<file path="src/rtl/axi_reg_pkg.sv">
// Shared definitions for the AXI register master/slave pair: default bus widths,
// AXI response codes and the master FSM state encoding.
package axi_reg_pkg;

  localparam int unsigned AXI_ADDR_W      = 32;
  localparam int unsigned AXI_DATA_W      = 32;
  localparam int unsigned AXI_ID_W        = 4;
  localparam int unsigned AXI_TIMEOUT_CYC = 256;

  typedef enum logic [1:0] {
    RespOkay   = 2'b00,
    RespExOkay = 2'b01,
    RespSlvErr = 2'b10,
    RespDecErr = 2'b11
  } resp_t;

  // Master FSM encoding kept as plain constants so legacy code can match on raw values.
  typedef logic [2:0] state_t;
  localparam state_t StIdle  = 3'd0;
  localparam state_t StWr    = 3'd1;
  localparam state_t StWresp = 3'd2;
  localparam state_t StRd    = 3'd3;
  localparam state_t StRdata = 3'd4;
  localparam state_t StResp  = 3'd5;

endpackage

</file>
<file path="src/rtl/axi_reg_master_if.sv">
// AXI channel bundle between the register master and the register slave.
interface axi_reg_master_if
  import axi_reg_pkg::*;
#(
  parameter int unsigned ADDR_W = AXI_ADDR_W,
  parameter int unsigned DATA_W = AXI_DATA_W,
  parameter int unsigned ID_W   = AXI_ID_W
) ();

  logic [ID_W-1:0]     awid;
  logic [ADDR_W-1:0]   awaddr;
  logic                awvalid;
  logic                awready;
  logic [ID_W-1:0]     wid;
  logic [DATA_W-1:0]   wdata;
  logic [DATA_W/8-1:0] wstrb;
  logic                wlast;
  logic                wvalid;
  logic                wready;
  logic [ID_W-1:0]     bid;
  logic [1:0]          bresp;
  logic                bvalid;
  logic                bready;
  logic [ID_W-1:0]     arid;
  logic [ADDR_W-1:0]   araddr;
  logic                arvalid;
  logic                arready;
  logic [ID_W-1:0]     rid;
  logic [DATA_W-1:0]   rdata;
  logic                rlast;
  logic                rvalid;
  logic                rready;

  modport master (
    output awid, awaddr, awvalid, input awready,
    output wid, wdata, wstrb, wlast, wvalid, input wready,
    input bid, bresp, bvalid, output bready,
    output arid, araddr, arvalid, input arready,
    input rid, rdata, rlast, rvalid, output rready
  );

  modport slave (
    input awid, awaddr, awvalid, output awready,
    input wid, wdata, wstrb, wlast, wvalid, output wready,
    output bid, bresp, bvalid, input bready,
    input arid, araddr, arvalid, output arready,
    output rid, rdata, rlast, rvalid, input rready
  );

endinterface

</file>
<file path="src/rtl/axi_reg_watchdog.sv">
// Per-transaction cycle counter for the AXI register master. Cleared on command
// accept, counts while a transaction is in flight, flags expiry on the cycle whose
// edge would be the TIMEOUT_CYC-th counted edge.
module axi_reg_watchdog #(
  parameter int unsigned TIMEOUT_CYC = 256
) (
  input  logic clk,
  input  logic areset,
  input  logic i_clear,
  input  logic i_count,
  output logic o_expired
);

  localparam int unsigned CntW = $clog2(TIMEOUT_CYC + 1);

  logic [CntW-1:0] r_count;

  assign o_expired = i_count && (r_count == CntW'(TIMEOUT_CYC - 1));

  // Counter advances only while busy and stops once the abort is taken.
  always_ff @(posedge clk or negedge areset) begin
    if (!areset) begin
      r_count <= '0;
    end else if (i_clear) begin
      r_count <= '0;
    end else if (i_count && !o_expired) begin
      r_count <= r_count + 1'b1;
    end
  end

endmodule

</file>
<file path="src/rtl/axi_reg_master.sv">
// Single-beat AXI master: one valid/ready command in, AW/W/B or AR/R traffic out,
// one response back. Optional watchdog abort enabled by AXI_MASTER_TIMEOUT_EN.
module axi_reg_master
  import axi_reg_pkg::*;
#(
  parameter int unsigned ADDR_W      = AXI_ADDR_W,
  parameter int unsigned DATA_W      = AXI_DATA_W,
  parameter int unsigned ID_W        = AXI_ID_W,
  parameter int unsigned TIMEOUT_CYC = AXI_TIMEOUT_CYC
) (
  input  logic                clk,
  input  logic                areset,
  input  logic                i_cmd_valid,
  output logic                o_cmd_ready,
  input  logic                i_cmd_write,
  input  logic [ADDR_W-1:0]   i_cmd_addr,
  input  logic [DATA_W-1:0]   i_cmd_wdata,
  input  logic [DATA_W/8-1:0] i_cmd_wstrb,
  output logic                o_rsp_valid,
  input  logic                i_rsp_ready,
  output logic [DATA_W-1:0]   o_rsp_rdata,
  output logic [1:0]          o_rsp_resp,
  axi_reg_master_if.master    axi
);

  state_t              r_state;
  logic [ID_W-1:0]     r_id;
  logic [ADDR_W-1:0]   r_addr;
  logic [DATA_W-1:0]   r_wdata;
  logic [DATA_W/8-1:0] r_wstrb;
  logic                r_awvalid;
  logic                r_wvalid;
  logic                r_arvalid;
  logic                r_bready;
  logic                r_rready;
  logic                r_rsp_valid;
  logic [DATA_W-1:0]   r_rsp_rdata;
  logic [1:0]          r_rsp_resp;
  logic                w_expired;
  logic                w_unused;

`ifdef AXI_MASTER_TIMEOUT_EN
  logic w_busy;
  assign w_busy = (r_state == StWr) || (r_state == StWresp) ||
                  (r_state == StRd) || (r_state == StRdata);

  axi_reg_watchdog #(
    .TIMEOUT_CYC(TIMEOUT_CYC)
  ) u_watchdog (
    .clk      (clk),
    .areset   (areset),
    .i_clear  (i_cmd_valid && o_cmd_ready),
    .i_count  (w_busy),
    .o_expired(w_expired)
  );
  assign w_unused = axi.rlast;
`else
  assign w_expired = 1'b0;
  assign w_unused  = axi.rlast ^ (TIMEOUT_CYC == 0);
`endif

  assign o_cmd_ready = (r_state == StIdle);
  assign o_rsp_valid = r_rsp_valid;
  assign o_rsp_rdata = r_rsp_rdata;
  assign o_rsp_resp  = r_rsp_resp;

  assign axi.awid    = r_id;
  assign axi.awaddr  = r_addr;
  assign axi.awvalid = r_awvalid;
  assign axi.wid     = r_id;
  assign axi.wdata   = r_wdata;
  assign axi.wstrb   = r_wstrb;
  assign axi.wlast   = 1'b1;
  assign axi.wvalid  = r_wvalid;
  assign axi.bready  = r_bready;
  assign axi.arid    = r_id;
  assign axi.araddr  = r_addr;
  assign axi.arvalid = r_arvalid;
  assign axi.rready  = r_rready;

  // Transaction FSM: command capture, channel handshakes, response hold.
  always_ff @(posedge clk or negedge areset) begin
    if (!areset) begin
      r_state     <= StIdle;
      r_id        <= '0;
      r_addr      <= '0;
      r_wdata     <= '0;
      r_wstrb     <= '0;
      r_awvalid   <= 1'b0;
      r_wvalid    <= 1'b0;
      r_arvalid   <= 1'b0;
      r_bready    <= 1'b0;
      r_rready    <= 1'b0;
      r_rsp_valid <= 1'b0;
      r_rsp_rdata <= '0;
      r_rsp_resp  <= '0;
    end else if (w_expired) begin
      // Abort: drop every valid/ready so late slave responses are never taken.
      r_awvalid   <= 1'b0;
      r_wvalid    <= 1'b0;
      r_arvalid   <= 1'b0;
      r_bready    <= 1'b0;
      r_rready    <= 1'b0;
      r_rsp_valid <= 1'b1;
      r_rsp_rdata <= '0;
      r_rsp_resp  <= RespDecErr;
      r_state     <= StResp;
    end else begin
      case (r_state)
        StIdle: begin
          if (i_cmd_valid) begin
            r_addr  <= i_cmd_addr;
            r_wdata <= i_cmd_wdata;
            r_wstrb <= i_cmd_wstrb;
            if (i_cmd_write) begin
              r_awvalid <= 1'b1;
              r_wvalid  <= 1'b1;
              r_state   <= StWr;
            end else begin
              r_arvalid <= 1'b1;
              r_state   <= StRd;
            end
          end
        end
        StWr: begin
          if (axi.awready) r_awvalid <= 1'b0;
          if (axi.wready) r_wvalid <= 1'b0;
          // Both channels done either earlier or on this edge.
          if ((!r_awvalid || axi.awready) && (!r_wvalid || axi.wready)) begin
            r_bready <= 1'b1;
            r_state  <= StWresp;
          end
        end
        StWresp: begin
          if (axi.bvalid) begin
            r_bready    <= 1'b0;
            r_rsp_valid <= 1'b1;
            r_rsp_rdata <= '0;
            if (axi.bid != r_id) r_rsp_resp <= RespSlvErr;
            else r_rsp_resp <= axi.bresp;
            r_state     <= StResp;
          end
        end
        StRd: begin
          if (axi.arready) begin
            r_arvalid <= 1'b0;
            r_rready  <= 1'b1;
            r_state   <= StRdata;
          end
        end
        StRdata: begin
          if (axi.rvalid) begin
            r_rready    <= 1'b0;
            r_rsp_valid <= 1'b1;
            r_rsp_rdata <= axi.rdata;
            if (axi.rid != r_id) r_rsp_resp <= RespSlvErr;
            else r_rsp_resp <= RespOkay;
            r_state     <= StResp;
          end
        end
        StResp: begin
          if (i_rsp_ready) begin
            r_rsp_valid <= 1'b0;
            r_id        <= r_id + {{(ID_W-1){1'b0}}, 1'b1};
            r_state     <= StIdle;
          end
        end
        default: r_state <= StIdle;
      endcase
    end
  end

endmodule

</file>
<file path="src/flat_wrapper.sv">
// flat-port wrapper written by rule: the top's interface ports become plain ports
module axi_reg_master_flat import axi_reg_pkg::*;
#(
  parameter int unsigned ADDR_W      = AXI_ADDR_W,
  parameter int unsigned DATA_W      = AXI_DATA_W,
  parameter int unsigned ID_W        = AXI_ID_W,
  parameter int unsigned TIMEOUT_CYC = AXI_TIMEOUT_CYC
)
  (clk, areset, i_cmd_valid, o_cmd_ready, i_cmd_write, i_cmd_addr, i_cmd_wdata, i_cmd_wstrb, o_rsp_valid, i_rsp_ready, o_rsp_rdata, o_rsp_resp, axi_awid, axi_awaddr, axi_awvalid, axi_awready, axi_wid, axi_wdata, axi_wstrb, axi_wlast, axi_wvalid, axi_wready, axi_bid, axi_bresp, axi_bvalid, axi_bready, axi_arid, axi_araddr, axi_arvalid, axi_arready, axi_rid, axi_rdata, axi_rlast, axi_rvalid, axi_rready);
  axi_reg_master_if #(.ADDR_W(ADDR_W), .DATA_W(DATA_W), .ID_W(ID_W)) axi_i ();
  input  logic clk;
  input  logic areset;
  input  logic i_cmd_valid;
  output logic o_cmd_ready;
  input  logic i_cmd_write;
  input  logic [ADDR_W-1:0] i_cmd_addr;
  input  logic [DATA_W-1:0] i_cmd_wdata;
  input  logic [DATA_W/8-1:0] i_cmd_wstrb;
  output logic o_rsp_valid;
  input  logic i_rsp_ready;
  output logic [DATA_W-1:0] o_rsp_rdata;
  output logic [1:0] o_rsp_resp;
  output wire logic [$bits(axi_i.awid)-1:0] axi_awid;
  output wire logic [$bits(axi_i.awaddr)-1:0] axi_awaddr;
  output wire logic [$bits(axi_i.awvalid)-1:0] axi_awvalid;
  input wire logic [$bits(axi_i.awready)-1:0] axi_awready;
  output wire logic [$bits(axi_i.wid)-1:0] axi_wid;
  output wire logic [$bits(axi_i.wdata)-1:0] axi_wdata;
  output wire logic [$bits(axi_i.wstrb)-1:0] axi_wstrb;
  output wire logic [$bits(axi_i.wlast)-1:0] axi_wlast;
  output wire logic [$bits(axi_i.wvalid)-1:0] axi_wvalid;
  input wire logic [$bits(axi_i.wready)-1:0] axi_wready;
  input wire logic [$bits(axi_i.bid)-1:0] axi_bid;
  input wire logic [$bits(axi_i.bresp)-1:0] axi_bresp;
  input wire logic [$bits(axi_i.bvalid)-1:0] axi_bvalid;
  output wire logic [$bits(axi_i.bready)-1:0] axi_bready;
  output wire logic [$bits(axi_i.arid)-1:0] axi_arid;
  output wire logic [$bits(axi_i.araddr)-1:0] axi_araddr;
  output wire logic [$bits(axi_i.arvalid)-1:0] axi_arvalid;
  input wire logic [$bits(axi_i.arready)-1:0] axi_arready;
  input wire logic [$bits(axi_i.rid)-1:0] axi_rid;
  input wire logic [$bits(axi_i.rdata)-1:0] axi_rdata;
  input wire logic [$bits(axi_i.rlast)-1:0] axi_rlast;
  input wire logic [$bits(axi_i.rvalid)-1:0] axi_rvalid;
  output wire logic [$bits(axi_i.rready)-1:0] axi_rready;
  assign axi_awid = axi_i.awid;
  assign axi_awaddr = axi_i.awaddr;
  assign axi_awvalid = axi_i.awvalid;
  assign axi_i.awready = axi_awready;
  assign axi_wid = axi_i.wid;
  assign axi_wdata = axi_i.wdata;
  assign axi_wstrb = axi_i.wstrb;
  assign axi_wlast = axi_i.wlast;
  assign axi_wvalid = axi_i.wvalid;
  assign axi_i.wready = axi_wready;
  assign axi_i.bid = axi_bid;
  assign axi_i.bresp = axi_bresp;
  assign axi_i.bvalid = axi_bvalid;
  assign axi_bready = axi_i.bready;
  assign axi_arid = axi_i.arid;
  assign axi_araddr = axi_i.araddr;
  assign axi_arvalid = axi_i.arvalid;
  assign axi_i.arready = axi_arready;
  assign axi_i.rid = axi_rid;
  assign axi_i.rdata = axi_rdata;
  assign axi_i.rlast = axi_rlast;
  assign axi_i.rvalid = axi_rvalid;
  assign axi_rready = axi_i.rready;
  axi_reg_master #(.ADDR_W(ADDR_W), .DATA_W(DATA_W), .ID_W(ID_W), .TIMEOUT_CYC(TIMEOUT_CYC)) u_core (.clk(clk), .areset(areset), .i_cmd_valid(i_cmd_valid), .o_cmd_ready(o_cmd_ready), .i_cmd_write(i_cmd_write), .i_cmd_addr(i_cmd_addr), .i_cmd_wdata(i_cmd_wdata), .i_cmd_wstrb(i_cmd_wstrb), .o_rsp_valid(o_rsp_valid), .i_rsp_ready(i_rsp_ready), .o_rsp_rdata(o_rsp_rdata), .o_rsp_resp(o_rsp_resp), .axi(axi_i));
endmodule
</file>
<file path="config.mk">
export PLATFORM = ihp-sg13g2
export DESIGN_NAME = axi_reg_master_flat
export DESIGN_NICKNAME = d
export VERILOG_FILES = /design/src/rtl/axi_reg_pkg.sv /design/src/rtl/axi_reg_master_if.sv /design/src/rtl/axi_reg_watchdog.sv /design/src/rtl/axi_reg_master.sv /design/src/flat_wrapper.sv
export SDC_FILE = /design/constraint.sdc
export NUM_CORES = 1
export LEC_CHECK = 0
export BUFFER_PORTS_ARGS = -buffer_cell sg13g2_buf_2
export CORE_ASPECT_RATIO = 0.7
export CORE_MARGIN = 20
export CORE_UTILIZATION = 45
export DETAILED_ROUTE_END_ITERATION = 7
export PLACE_DENSITY = 0.79
export SLEW_MARGIN = 20
export SYNTH_ARGS = -nofsm -noshare
export SYNTH_HDL_FRONTEND = slang
export SYNTH_SLANG_ARGS = --single-unit
</file>
<file path="constraint.sdc">
create_clock -name clk -period 2.17 [get_ports clk]
set_input_delay 0.3255 -clock clk [delete_from_list [all_inputs] [get_ports clk]]
set_output_delay 0.3255 -clock clk [all_outputs]
set_load 0.05 [all_outputs]
</file>
==> impl_summary.txt, run 1 <==
----------------------------------------------------
[Placed design]
  Weighted congestion reported at the end of routability-driven placement ... between 0.6 and 0.7
  Post-detailed-placement half-perimeter wirelength ... 18900 um
  Quantity of I/O buffers inserted on ports ... roughly 270

[Setup path]
  Worst reg2reg path depth ... 7
  Startpoint of the most critical register-to-register path ... u_core.r_state[1]
  Depth of the critical timing path with buffers and inverters included ... 7
  Kind of launch point of the worst setup path ... flop
  Largest stage delay, worst path ... ~0.30 ns
  Worst setup startpoint ... u_core.r_state[1]
  Critical Path Fanout Max ... 8
  Endpoint of the most critical setup path ... u_core.o_rsp_rdata[23]
  Crit Path Class ... reg2reg
  Arrival time of the worst setup path ... about 1.8 ns
  Buffers and inverters on the worst path ... 4
  Critical path's most frequent cell ... buf_1
  Worst path required time ... around 2.4 ns
  Crit end category ... flop
  Register-to-register path setup slack ... roughly 0.64 ns
  Largest delay share family, worst path ... buffers and inverters
  Ordered list of cells on the worst path ... buf_1 -> nand2b_2 -> nor3_2 -> buf_1 -> buf_1 -> a22oi_1 -> inv_1
  Worst R2R End ... u_core.o_rsp_rdata[23]
  Critical-path top delay cell ... nor3_2

[Clock tree]
  Htree depth ... 5
  Post CTS Setup Buffer Count ... 0
  Cells resized by post-CTS repair ... 0
  Number of buffers created by CTS ... 49
  Buffer depth of the longest clock path ... 3
  Clock tree from TritonCTS ... done
  TritonCTS Sinks ... 115
  Clock slew at the register clock pins of the worst setup and hold paths ... ~0.020 ns
  Count of hold buffers inserted by post-cts repair ... 0
  Latest clock arrival within the worst-skew pair ... between 0.3 and 0.4 ns
  Clock root cell ... buf_8

[Floorplan]
  Top Ports ... ~280
  Overall die area ... 0.0326 mm^2
  Effective utilization at floorplan ... 0.465
  Core outline area ... roughly 0.019 mm^2
  Die Span Y ... roughly 160 um
  Die X-Extent ... 207 um
  Placement row count ... 30
  Number of well taps ... 0

[Detailed routing]
  Final antenna-violating net count ... 0
  Pre-antenna DRT Iters ... 4
  Drt via density ... around 5.6
  Via Count ... between 3000 and 4000
  Sum of routed wire length over all layers ... 23500 um
  Drt initial violations ... about 190
  Drt drc ... 0
  Routed len/inst ... 33.0 um

[STA]
  Fmax ... between 600 and 700 MHz
  Final sum of negative setup slack ... 0 ns
  Slew at the pin closest to its max-slew limit ... approximately 0.32 ns
  Clock period minus worst slack ... between 1.5 and 2 ns
  Setup repair after global routing missed its margin ... false
  Largest clock skew in the final design ... around 0.0042 ns
  Final Max Tran Viols ... 0
  Part of the cycle the worst path needs ... 0.707
  Final Hold Viols ... 0
  Total of endpoints with negative setup slack in the final report ... 0
  Worst hold margin ... 0.155 ns
  Slew headroom ... 0.872
  Max-fanout violation count ... 1

[Global routing]
  Global-route wire length before repair ... 34000 um
  Gr ovfl total ... 0
  Maximum number of pins on one net before global-route repair ... 17
  Antenna violations before repair ... 0
  Total global-route track usage ... 0.0940
  Via count of the first global-routing pass ... between 4000 and 5000

[Worst hold path]
  Cell depth of the worst min-delay path ... 3
  Kind of path behind the tightest hold check ... in2reg
  Hold Startpoint ... axi_bresp[1]

[Run]
  Max-cap violations ... 0

[Synth]
  Synth Register Bits ... approximately 120
  Total of warnings raised by yosys ... 1
  Cell count after synthesis ... 394
  Sequential share of the synthesized area ... 0.639
  Post-Syn Area per Cell ... between 20 and 25 um^2
  Summed instance area of the synthesized netlist ... just under 0.009 mm^2
  Synth Net Count ... ~500
  Post-synthesis cell type count ... 27

[Layout]
  Layout fillers ... ~860
  Fraction of final layout cells with drive strength greater than 1 ... 0.458
  Antenna diodes ... 0
  Synthesis-to-layout area growth ... 43.3%
  Number of nets in the finished design ... between 800 and 900
  End-of-flow core utilization ... 0.667

[Power]
  Pwr Total ... around 12000 uW
  Static Leak ... 0.514 uW
  Power density of the placed cells ... 953 mW/mm^2
  Peak supply drop ... roughly 14 mV

[Outcome]
  Run status ... complete, but fails checks
  Violated checks ... max-fanout violations

----------------------------------------------------
[worst reg2reg max path, delay by kind of cell, from the launching register on]
kind | cells | stage delay (ns)
DFF | 1 | 0.20
buffers and inverters | 4 | 0.58
and+or+nand+nor | 2 | 0.51
AOI/OAI and AO/OA | 1 | 0.13
[synth_stat cells, drive strengths merged]
cell type | n | area share
nand4 | 1 | 0.0012
inv | 42 | 0.026
nor2b | 4 | 0.0041
nand2 | 8 | 0.0070
a21o | 5 | 0.0072
xor2 | 5 | 0.0082
a21oi | 6 | 0.0062
o21ai | 4 | 0.0041
nor2 | 5 | 0.0041
dfrbpq | 115 | 0.64
nor3 | 6 | 0.0086
tiehi | 1 | 0.00082
buf | 59 | 0.061
and2 | 4 | 0.0041
or2 | 2 | 0.0021
nand3 | 5 | 0.0051
xnor2 | 7 | 0.012
a22oi | 39 | 0.048
nand2b | 4 | 0.0047
mux2 | 69 | 0.14
nand3b | 3 | 0.0043
[how the worst min path moves through the flow]
stage,to
final,u_core.o_rsp_resp[1]
after global routing,u_core.axi.araddr[26]
after CTS,u_core.axi.wdata[1]
after detailed placement,u_core.o_rsp_valid
after global placement,u_core.o_rsp_valid
after floorplan,u_core.r_state[0]
[registers in the layout, indices dropped and copies added, names as in the netlist, 2 cells and up]
name                count
u_core.axi.araddr      32
u_core.axi.wdata       32
u_core.o_rsp_rdata     32
u_core.axi.arid         4
u_core.axi.wstrb        4
u_core.r_state          3
u_core.o_rsp_resp       2
[cells in the final DEF (no fill, tap or decap), types with 6 or more instances in the layout]
cell	synthesis	layout
buf_2	7	272
nand2_1	7	7
buf_16	0	16
a21oi_1	6	6
buf_1	42	43
xnor2_1	7	7
a22oi_1	39	39
mux2_1	69	69
buf_8	3	33
dfrbpq_1	115	115
inv_1	42	55
[kinds of logic after synthesis]
group,share of synthesized area
buf+inv,0.0873
compound gates,0.0655
simple gates,0.0455
xor+xnor,0.0198
other cells,0.000823
flops,0.639
mux,0.142
[report_power, final]
group	switching (uW)	internal, uW
sequential	410	4160
combinational	3040	1380
clock	851	2200
total	4300	7730
[area by class of cell]
class                      count  area, um^2  area share
clock buffer                  49        1500       0.119
clock inverter                13        70.8     0.00560
inverter                      42         229      0.0181
multi-input combinational    177        2410       0.190
sequential                   115        5630       0.446
tie                            1        7.26    0.000575
timing repair buffer         315        2780       0.220
[metrics by stage]
step,instance area (um^2),std cells,setup slack (ns)
after floorplan,8820,394,0.976
after global placement,11100,650,0.755
after detailed placement,11100,650,0.686
after CTS,12600,712,0.649
after global routing,12600,712,0.511
final,12600,712,0.635
[per-layer routing]
layer	GRT usage	vias up	part of all wire	wire length [um]
Metal3	0.160	66	0.48	11300
Metal5	0	-	0	0
Metal1	-	2019	-	-
Metal4	0.000280	0	0.015	350
Metal2	0.223	1893	0.50	11800
(Power assumes the default switching activity.)
==> run 2, diff against run 1 <==
==> constraint.sdc (replaced) <==
create_clock -name clk -period 1.6 [get_ports clk]
set_input_delay 0.24 -clock clk [delete_from_list [all_inputs] [get_ports clk]]
set_output_delay 0.24 -clock clk [all_outputs]
set_load 0.05 [all_outputs]
==> impl_summary.txt, run 2 (synthesized netlist as in run 1, its figures left out) <==
----------------------------------------------------
[Outcome]
  Run status ... complete, but fails checks
  Violated checks ... max-fanout violations

[Detailed routing]
  Drt via density ... 5.50 (-1.5%)
  Drt drc ... 0 (unchanged)
  Sum of routed wire length over all layers ... 23800 um (+1.3%)
  Drt initial violations ... 196 (+4.8%)
  Final antenna-violating net count ... 0 (unchanged)
  Routed len/inst ... 33.2 um (+0.71%)
  Via Count ... 3941 (-0.93%)
  Pre-antenna DRT Iters ... 4 (unchanged)

[Global routing]
  Total global-route track usage ... 0.0949 (+0.000822)
  Maximum number of pins on one net before global-route repair ... 17 (unchanged)
  Global-route wire length before repair ... 33800 um (-0.68%)
  Gr ovfl total ... 0 (unchanged)
  Via count of the first global-routing pass ... 4328 (-0.94%)
  Antenna violations before repair ... 0 (unchanged)

[Power]
  Switching portion of total power ... 0.358 (+0.000844)
  Part of the power in the clock network ... 0.253 (about the same)
  Pwr Total ... 16400 uW (+36%)
  Flop pwr share ... 0.380 (about the same)
  Cell internal pwr ... 10500 uW (+36%)
  Power density of the placed cells ... 1290 mW/mm^2 (+35%)
  Sw power ... 5860 uW (+36%)
  Peak supply drop ... 16.3 mV (+13%)
  Static Leak ... 0.512 uW (-0.30%)
  Logic gate share of total power ... 0.367 (about the same)

[STA]
  Final Max Tran Viols ... 0 (unchanged)
  Slew at the pin closest to its max-slew limit ... 0.298 ns (-0.0235 ns)
  Clock period minus worst slack ... 1.32 ns (-0.212 ns)
  Max-fanout violation count ... 1 (unchanged)
  Largest clock skew in the final design ... 0.00528 ns (+0.00112 ns)
  Setup repair after global routing missed its margin ... false
  Final sum of negative setup slack ... 0 ns (unchanged)
  Part of the cycle the worst path needs ... 0.827 (+0.120)
  Slew headroom ... 0.881 (+0.00939)
  Fmax ... 756 MHz (+16%)
  Final Hold Viols ... 0 (unchanged)
  Total of endpoints with negative setup slack in the final report ... 0 (unchanged)

[Setup path]
  Worst path required time ... 1.84 ns (-0.57 ns)
  Largest stage delay, worst path ... 0.25 ns (-0.05 ns)
  Ordered list of cells on the worst path ... buf_1 -> nor3_2 -> nand2_2 -> buf_1 -> buf_1 -> mux2_1
  Startpoint of the most critical register-to-register path ... u_core.r_state[2]
  Worst R2R End ... u_core.axi.araddr[7]
  Crit Path Class ... reg2reg
  Crit end category ... flop
  Kind of launch point of the worst setup path ... flop
  Worst setup startpoint ... u_core.r_state[2]
  Critical Path Fanout Max ... 8 (unchanged)
  Critical-path top delay cell ... buf_1
  Worst reg2reg path depth ... 6 (-1)
  Register-to-register path setup slack ... 0.28 ns (-0.36 ns)
  Critical path's most frequent cell ... buf_1
  Arrival time of the worst setup path ... 1.56 ns (-0.21 ns)

[Floorplan]
  Die Span Y ... 157 um (unchanged)
  Die X-Extent ... 207 um (unchanged)
  Effective utilization at floorplan ... 0.465 (unchanged)
  Top Ports ... 275 (unchanged)
  Core outline area ... 0.0189 mm^2 (unchanged)
  Number of well taps ... 0 (unchanged)
  Overall die area ... 0.0326 mm^2 (unchanged)
  Placement row count ... 30 (unchanged)

[Clock tree]
  Post CTS Setup Buffer Count ... 0 (unchanged)
  Clock tree from TritonCTS ... done
  Latest clock arrival within the worst-skew pair ... 0.36 ns (about the same)
  Htree depth ... 5 (unchanged)
  Clock slew at the register clock pins of the worst setup and hold paths ... 0.02 ns (about the same)
  Clock root cell ... buf_8
  TritonCTS Sinks ... 115 (unchanged)
  Number of buffers created by CTS ... 49 (unchanged)
  Cells resized by post-CTS repair ... 0 (unchanged)
  Buffer depth of the longest clock path ... 3 (unchanged)
  Count of hold buffers inserted by post-cts repair ... 0 (unchanged)

[Layout]
  Antenna diodes ... 0 (unchanged)
  Synthesis-to-layout area growth ... 43.8%
  Fraction of final layout cells with drive strength greater than 1 ... 0.461 (+0.00303)
  End-of-flow core utilization ... 0.669 (+0.00268)
  Number of nets in the finished design ... 826 (+0.49%)
  Leading cell type in the layout, fill and taps excluded ... buf_2
  Commonest non-fill, non-tap cells in the layout ... 275 x buf_2, 115 x dfrbpq_1, 69 x mux2_1, 55 x inv_1, 43 x buf_1

[Worst hold path]
  Kind of path behind the tightest hold check ... in2reg
  Hold Startpoint ... axi_bresp[0]
  Cell depth of the worst min-delay path ... 2 (-1)
  End point of the worst hold path ... u_core.o_rsp_resp[0]

[Placed design]
  Weighted congestion reported at the end of routability-driven placement ... 0.607 (-0.82%)
  Post-detailed-placement half-perimeter wirelength ... 18600 um (-1.5%)
  Quantity of I/O buffers inserted on ports ... 272 (unchanged)

[Run]
  Max-cap violations ... 0 (unchanged)

----------------------------------------------------
[run 2: changes by cell type in the layout (fill, tap and decap cells not counted)]
cell | previous run | this run
buf_2 | 272 | 275
buf_8 | 33 | 34
[run 2: worst max-delay path by stage]
stage	end	slack (ns)
6_report	u_core.axi.araddr[7]	0.28
5_1_grt	u_core.axi.araddr[7]	0.21
4_1_cts	u_core.o_rsp_rdata[22]	0.29
3_5_place_dp	u_core.axi.araddr[11]	0.28
3_3_place_gp	u_core.axi.araddr[9]	0.35
2_1_floorplan	u_core.axi.araddr[16]	0.41
[run 2: layout make-up]
cell class | instances | area [um^2]
Clock inverter | 13 | 70.8
Fill cell | 858 | 6260
Inverter | 42 | 229
Multi-Input combinational cell | 177 | 2410
Tie cell | 1 | 7.26
Clock buffer | 49 | 1500
Sequential cell | 115 | 5630
Timing Repair Buffer | 319 | 2830
[run 2: metal layers]
| metal | track usage | vias to the layer above | wire (um) |
|---|---|---|---|
| Metal3 | 0.158 | 53 | 11300 |
| Metal1 | - | 2030 | - |
| Metal5 | 0 | - | 0 |
| Metal4 | 0.000841 | 0 | 281 |
| Metal2 | 0.229 | 1858 | 12200 |
[run 2: worst max-delay path: cells and delay by family, from the launching register on]
kind                   cells  cell delay, ns
muxes                      1            0.22
DFF                        1            0.23
and+or+nand+nor            2            0.14
buffers and inverters      3            0.60
[run 2: power groups by stage]
| stage | registers (uW) | logic [uW] | clock network [uW] |
|---|---|---|---|
| floorplan | 8070 | 2390 | 0 |
| global placement | 6160 | 5920 | 0 |
| detailed placement | 6210 | 6000 | 0 |
| CTS | 6220 | 6040 | 4170 |
| global route | 6310 | 6260 | 4330 |
| finish | 6210 | 6010 | 4140 |
[run 2: metrics by stage]
stage          cell area, um^2  hold WS [ns]  setup WS, ns  std cells
2_1_floorplan             8820         0.337         0.406        394
3_3_place_gp             11100         0.282         0.347        654
3_5_place_dp             11100         0.284         0.278        654
4_1_cts                  12700        0.0508         0.290        716
5_1_grt                  12700        0.0409         0.205        716
6_report                 12700        0.0664         0.277        716
==> run 3, diff against run 2 <==
--- a/config.mk
+++ b/config.mk
@@ -5,6 +5,7 @@
 export SDC_FILE = /design/constraint.sdc
 export NUM_CORES = 1
 export LEC_CHECK = 0
+export ABC_AREA = 1
 export BUFFER_PORTS_ARGS = -buffer_cell sg13g2_buf_2
 export CORE_ASPECT_RATIO = 0.7
 export CORE_MARGIN = 20
==> constraint.sdc (replaced) <==
create_clock -name clk -period 1.3 [get_ports clk]
set_input_delay 0.195 -clock clk [delete_from_list [all_inputs] [get_ports clk]]
set_output_delay 0.195 -clock clk [all_outputs]
set_load 0.05 [all_outputs]
==> impl_summary.txt, run 3 <==
----------------------------------------------------
[Detailed routing]
  Drt drc ... 0 (unchanged)
  Drt initial violations ... 269 (+37%)
  Via Count ... 4256 (+8.0%)
  Pre-antenna DRT Iters ... 4 (unchanged)
  Final antenna-violating net count ... 0 (unchanged)
  Routed len/inst ... 32.2 um (-3.1%)
  Sum of routed wire length over all layers ... 25800 um (+8.4%)
  Drt via density ... 5.31 (-3.5%)

[Synth]
  Cell count after synthesis ... 443 (+12%)
  Post-synthesis compound-gate area fraction ... 0.0418 (-0.0237)
  Cells taking the most area after synthesis ... dfrbpq_1 62%, mux2_1 12%, nand2_1 4.6%, buf_1 3.5%, o21ai_1 3.5%
  Cell with the most instances after synthesis ... dfrbpq_1
  Cell accounting for the most synthesized area ... dfrbpq_1
  Fraction of synthesized cell area in xor and xnor cells ... 0.0175 (-0.00225)
  Post-synthesis cell type count ... 26 (-3.7%)
  Summed instance area of the synthesized netlist ... 0.00912 mm^2 (+3.4%)
  Synth Register Bits ... 115 (unchanged)
  Share of the synthesized area in the top cell type ... 0.618 (-0.0212)
  Multiplexer fraction of the synthesized cell area ... 0.137 (-0.00511)
  Main combinational cell family by area after synthesis ... multiplexers
  Total of warnings raised by yosys ... 1 (unchanged)
  Post-Syn Area per Cell ... 20.6 um^2 (-8.0%)
  Post-synth top cells ... 115 x dfrbpq_1, 60 x mux2_1, 58 x nand2_1
  Synth Net Count ... 564 (+9.5%)
  Most used DFF post-synth ... dfrbpq_1
  Sequential share of the synthesized area ... 0.618 (-0.0212)
  Basic-gate share of the synthesized area counting and, or, nand and nor cells ... 0.0852 (+0.0397)

[Layout]
  Fraction of final layout cells with drive strength greater than 1 ... 0.453 (-0.00771)
  Antenna diodes ... 0 (unchanged)
  Number of nets in the finished design ... 911 (+10%)
  Synthesis-to-layout area growth ... 48.2%
  Leading cell type in the layout, fill and taps excluded ... buf_2
  Post-route non-filler standard cell count ... 801 (+12%)
  Commonest non-fill, non-tap cells in the layout ... 285 x buf_2, 112 x dfrbpq_1, 64 x inv_1, 60 x mux2_1, 58 x nand2_1

[STA]
  Final sum of negative setup slack ... 0 ns (unchanged)
  Worst hold margin ... 0.0109 ns (-0.0556 ns)
  Slew at the pin closest to its max-slew limit ... 0.246 ns (-0.0526 ns)
  Fmax ... 820 MHz (+8.5%)
  Part of the cycle the worst path needs ... 0.938 (+0.111)
  Total of endpoints with negative setup slack in the final report ... 0 (unchanged)
  Slew headroom ... 0.902 (+0.0210)
  Final Hold Viols ... 0 (unchanged)
  Setup repair after global routing missed its margin ... false
  Final Max Tran Viols ... 0 (unchanged)
  Max-fanout violation count ... 1 (unchanged)
  Largest clock skew in the final design ... 0.00943 ns (+0.00414 ns)
  Clock period minus worst slack ... 1.22 ns (-0.103 ns)

[Setup path]
  Worst reg2reg path depth ... 7 (+1)
  Critical Path Fanout Max ... 7 (-1)
  Crit end category ... flop
  Crit Path Class ... reg2reg
  Arrival time of the worst setup path ... 1.46 ns (-0.10 ns)
  Worst path required time ... 1.54 ns (-0.30 ns)
  Kind of launch point of the worst setup path ... flop

[Clock tree]
  Latest clock arrival within the worst-skew pair ... 0.37 ns (about the same)
  Htree depth ... 5 (unchanged)
  Number of buffers created by CTS ... 49 (unchanged)
  TritonCTS Sinks ... 115 (unchanged)
  Clock slew at the register clock pins of the worst setup and hold paths ... 0.02 ns (about the same)
  Clock tree from TritonCTS ... done
  Buffer depth of the longest clock path ... 3 (unchanged)
  Clock root cell ... buf_8

[Floorplan]
  Overall die area ... 0.0334 mm^2 (+2.6%)
  Effective utilization at floorplan ... 0.473 (+0.00774)
  Die X-Extent ... 210 um (+1.4%)
  Top Ports ... 275 (unchanged)
  Number of well taps ... 0 (unchanged)
  Core outline area ... 0.0193 mm^2 (+1.7%)
  Die Span Y ... 159 um (+1.3%)
  Placement row count ... 30 (unchanged)

[Global routing]
  Antenna violations before repair ... 0 (unchanged)
  Maximum number of pins on one net before global-route repair ... 17 (unchanged)
  Global-route wire length before repair ... 36100 um (+6.9%)
  Via count of the first global-routing pass ... 4514 (+4.3%)
  Gr ovfl total ... 0 (unchanged)
  Total global-route track usage ... 0.0969 (+0.00207)

[Worst hold path]
  Kind of path behind the tightest hold check ... in2reg
  Cell depth of the worst min-delay path ... 3 (+1)

[Placed design]
  Post-detailed-placement half-perimeter wirelength ... 19300 um (+3.5%)
  Weighted congestion reported at the end of routability-driven placement ... 0.618 (+1.7%)
  Post-Place Cells ... 714 (+9.2%)
  Quantity of I/O buffers inserted on ports ... 272 (unchanged)

[Power]
  Peak supply drop ... 14.6 mV (-10%)
  Static Leak ... 0.493 uW (-3.7%)
  Part of the power in the clock network ... 0.243 (-0.010)
  Switching portion of total power ... 0.364 (+0.00626)
  Flop pwr share ... 0.372 (-0.008)
  Logic gate share of total power ... 0.384 (+0.017)
  Cell internal pwr ... 13400 uW (+27%)
  Sw power ... 7660 uW (+31%)
  Power density of the placed cells ... 1560 mW/mm^2 (+21%)

[Outcome]
  Violated checks ... max-fanout violations
  Run status ... complete, but fails checks

[Run]
  Max-cap violations ... 0 (unchanged)

----------------------------------------------------
## run 3: cell count changes in the layout (fill, tap and decap cells not counted), sizes merged, moves of 9 or more
cell,change
a22oi,-39
nor2,+13
dlygate4sd3,+24
o21ai,+31
buf,+9
inv,+10
nand2,+51
## run 3: metrics by stage
step | instance area, um^2 | setup WS, ns | util | power (uW)
finish | 13500 | 0.0804 | 0.701 | 21000
global route | 13500 | 0.00984 | 0.701 | 21800
CTS | 13400 | 0.0281 | 0.697 | 21000
detailed placement | 11500 | -0.0853 | 0.597 | 15800
global placement | 11500 | 0.0861 | 0.596 | 15600
floorplan | 9120 | 0.184 | - | 13500
## run 3: final cells by class
| type | count | area [um^2] |
|---|---|---|
| Inverter | 52 | 296 |
| Multi-Input combinational cell | 219 | 2570 |
| Clock inverter | 13 | 70.8 |
| Timing Repair Buffer | 352 | 3420 |
| Sequential cell | 115 | 5640 |
| Clock buffer | 49 | 1500 |
| Tie cell | 1 | 7.26 |
| Fill cell | 837 | 5760 |
## run 3: final timing paths
check	start	to	slack, ns
max in group asynchronous	areset	u_core.axi.araddr[1]	0.68
worst max register to register	u_core.r_state[0]	u_core.axi.wstrb[3]	0.08
min in group asynchronous	areset	u_core.axi.rready	0.18
worst min register to register	u_core.axi.arvalid	u_core.axi.arvalid	0.29
worst max-delay path	u_core.r_state[0]	u_core.axi.wstrb[3]	0.08
worst min-delay path	axi_rdata[6]	u_core.o_rsp_rdata[6]	0.01
## run 3: cell families (layout without fill, tap and decap cells)
group | after synthesis | in the layout
DFF | 115 | 115
buffers and inverters | 108 | 466
and+or+nand+nor | 98 | 98
muxes | 68 | 68
AOI/OAI and AO/OA | 42 | 42
xor gates and xnor gates | 11 | 11
other | 1 | 1
## run 3: routing by layer
| metal | track usage | wire length (um) | part of all wire |
|---|---|---|---|
| Metal5 | 0 | 0 | 0 |
| Metal3 | 0.161 | 11900 | 0.46 |
| Metal2 | 0.232 | 13300 | 0.52 |
| Metal4 | 0.00197 | 539 | 0.021 |
## run 3: critical path, cell delays in order, from the launching register on
cell and delay, ns:
dfrbpq_2 0.22, nor2_2 0.11, nand2_2 0.09, nor2_2 0.11, buf_4 0.14, buf_4 0.10
buf_2 0.13, mux2_1 0.21
## run 3: timing repair
item,4_1_cts,5_1_grt
gates resized for setup,2,9
hold buffers,21,3
endpoints found under the hold margin,21,3
pin swaps,0,2
setup buffers,0,1
setup endpoints to repair,10,59
## run 3: power groups by stage
| stage | combinational [uW] | clock (uW) | sequential [uW] |
|---|---|---|---|
| 2_1_floorplan | 3310 | 0 | 10200 |
| 3_3_place_gp | 7870 | 0 | 7710 |
| 3_5_place_dp | 7990 | 0 | 7790 |
| 4_1_cts | 8090 | 5140 | 7790 |
| 5_1_grt | 8470 | 5350 | 7960 |
| 6_report | 8080 | 5120 | 7840 |
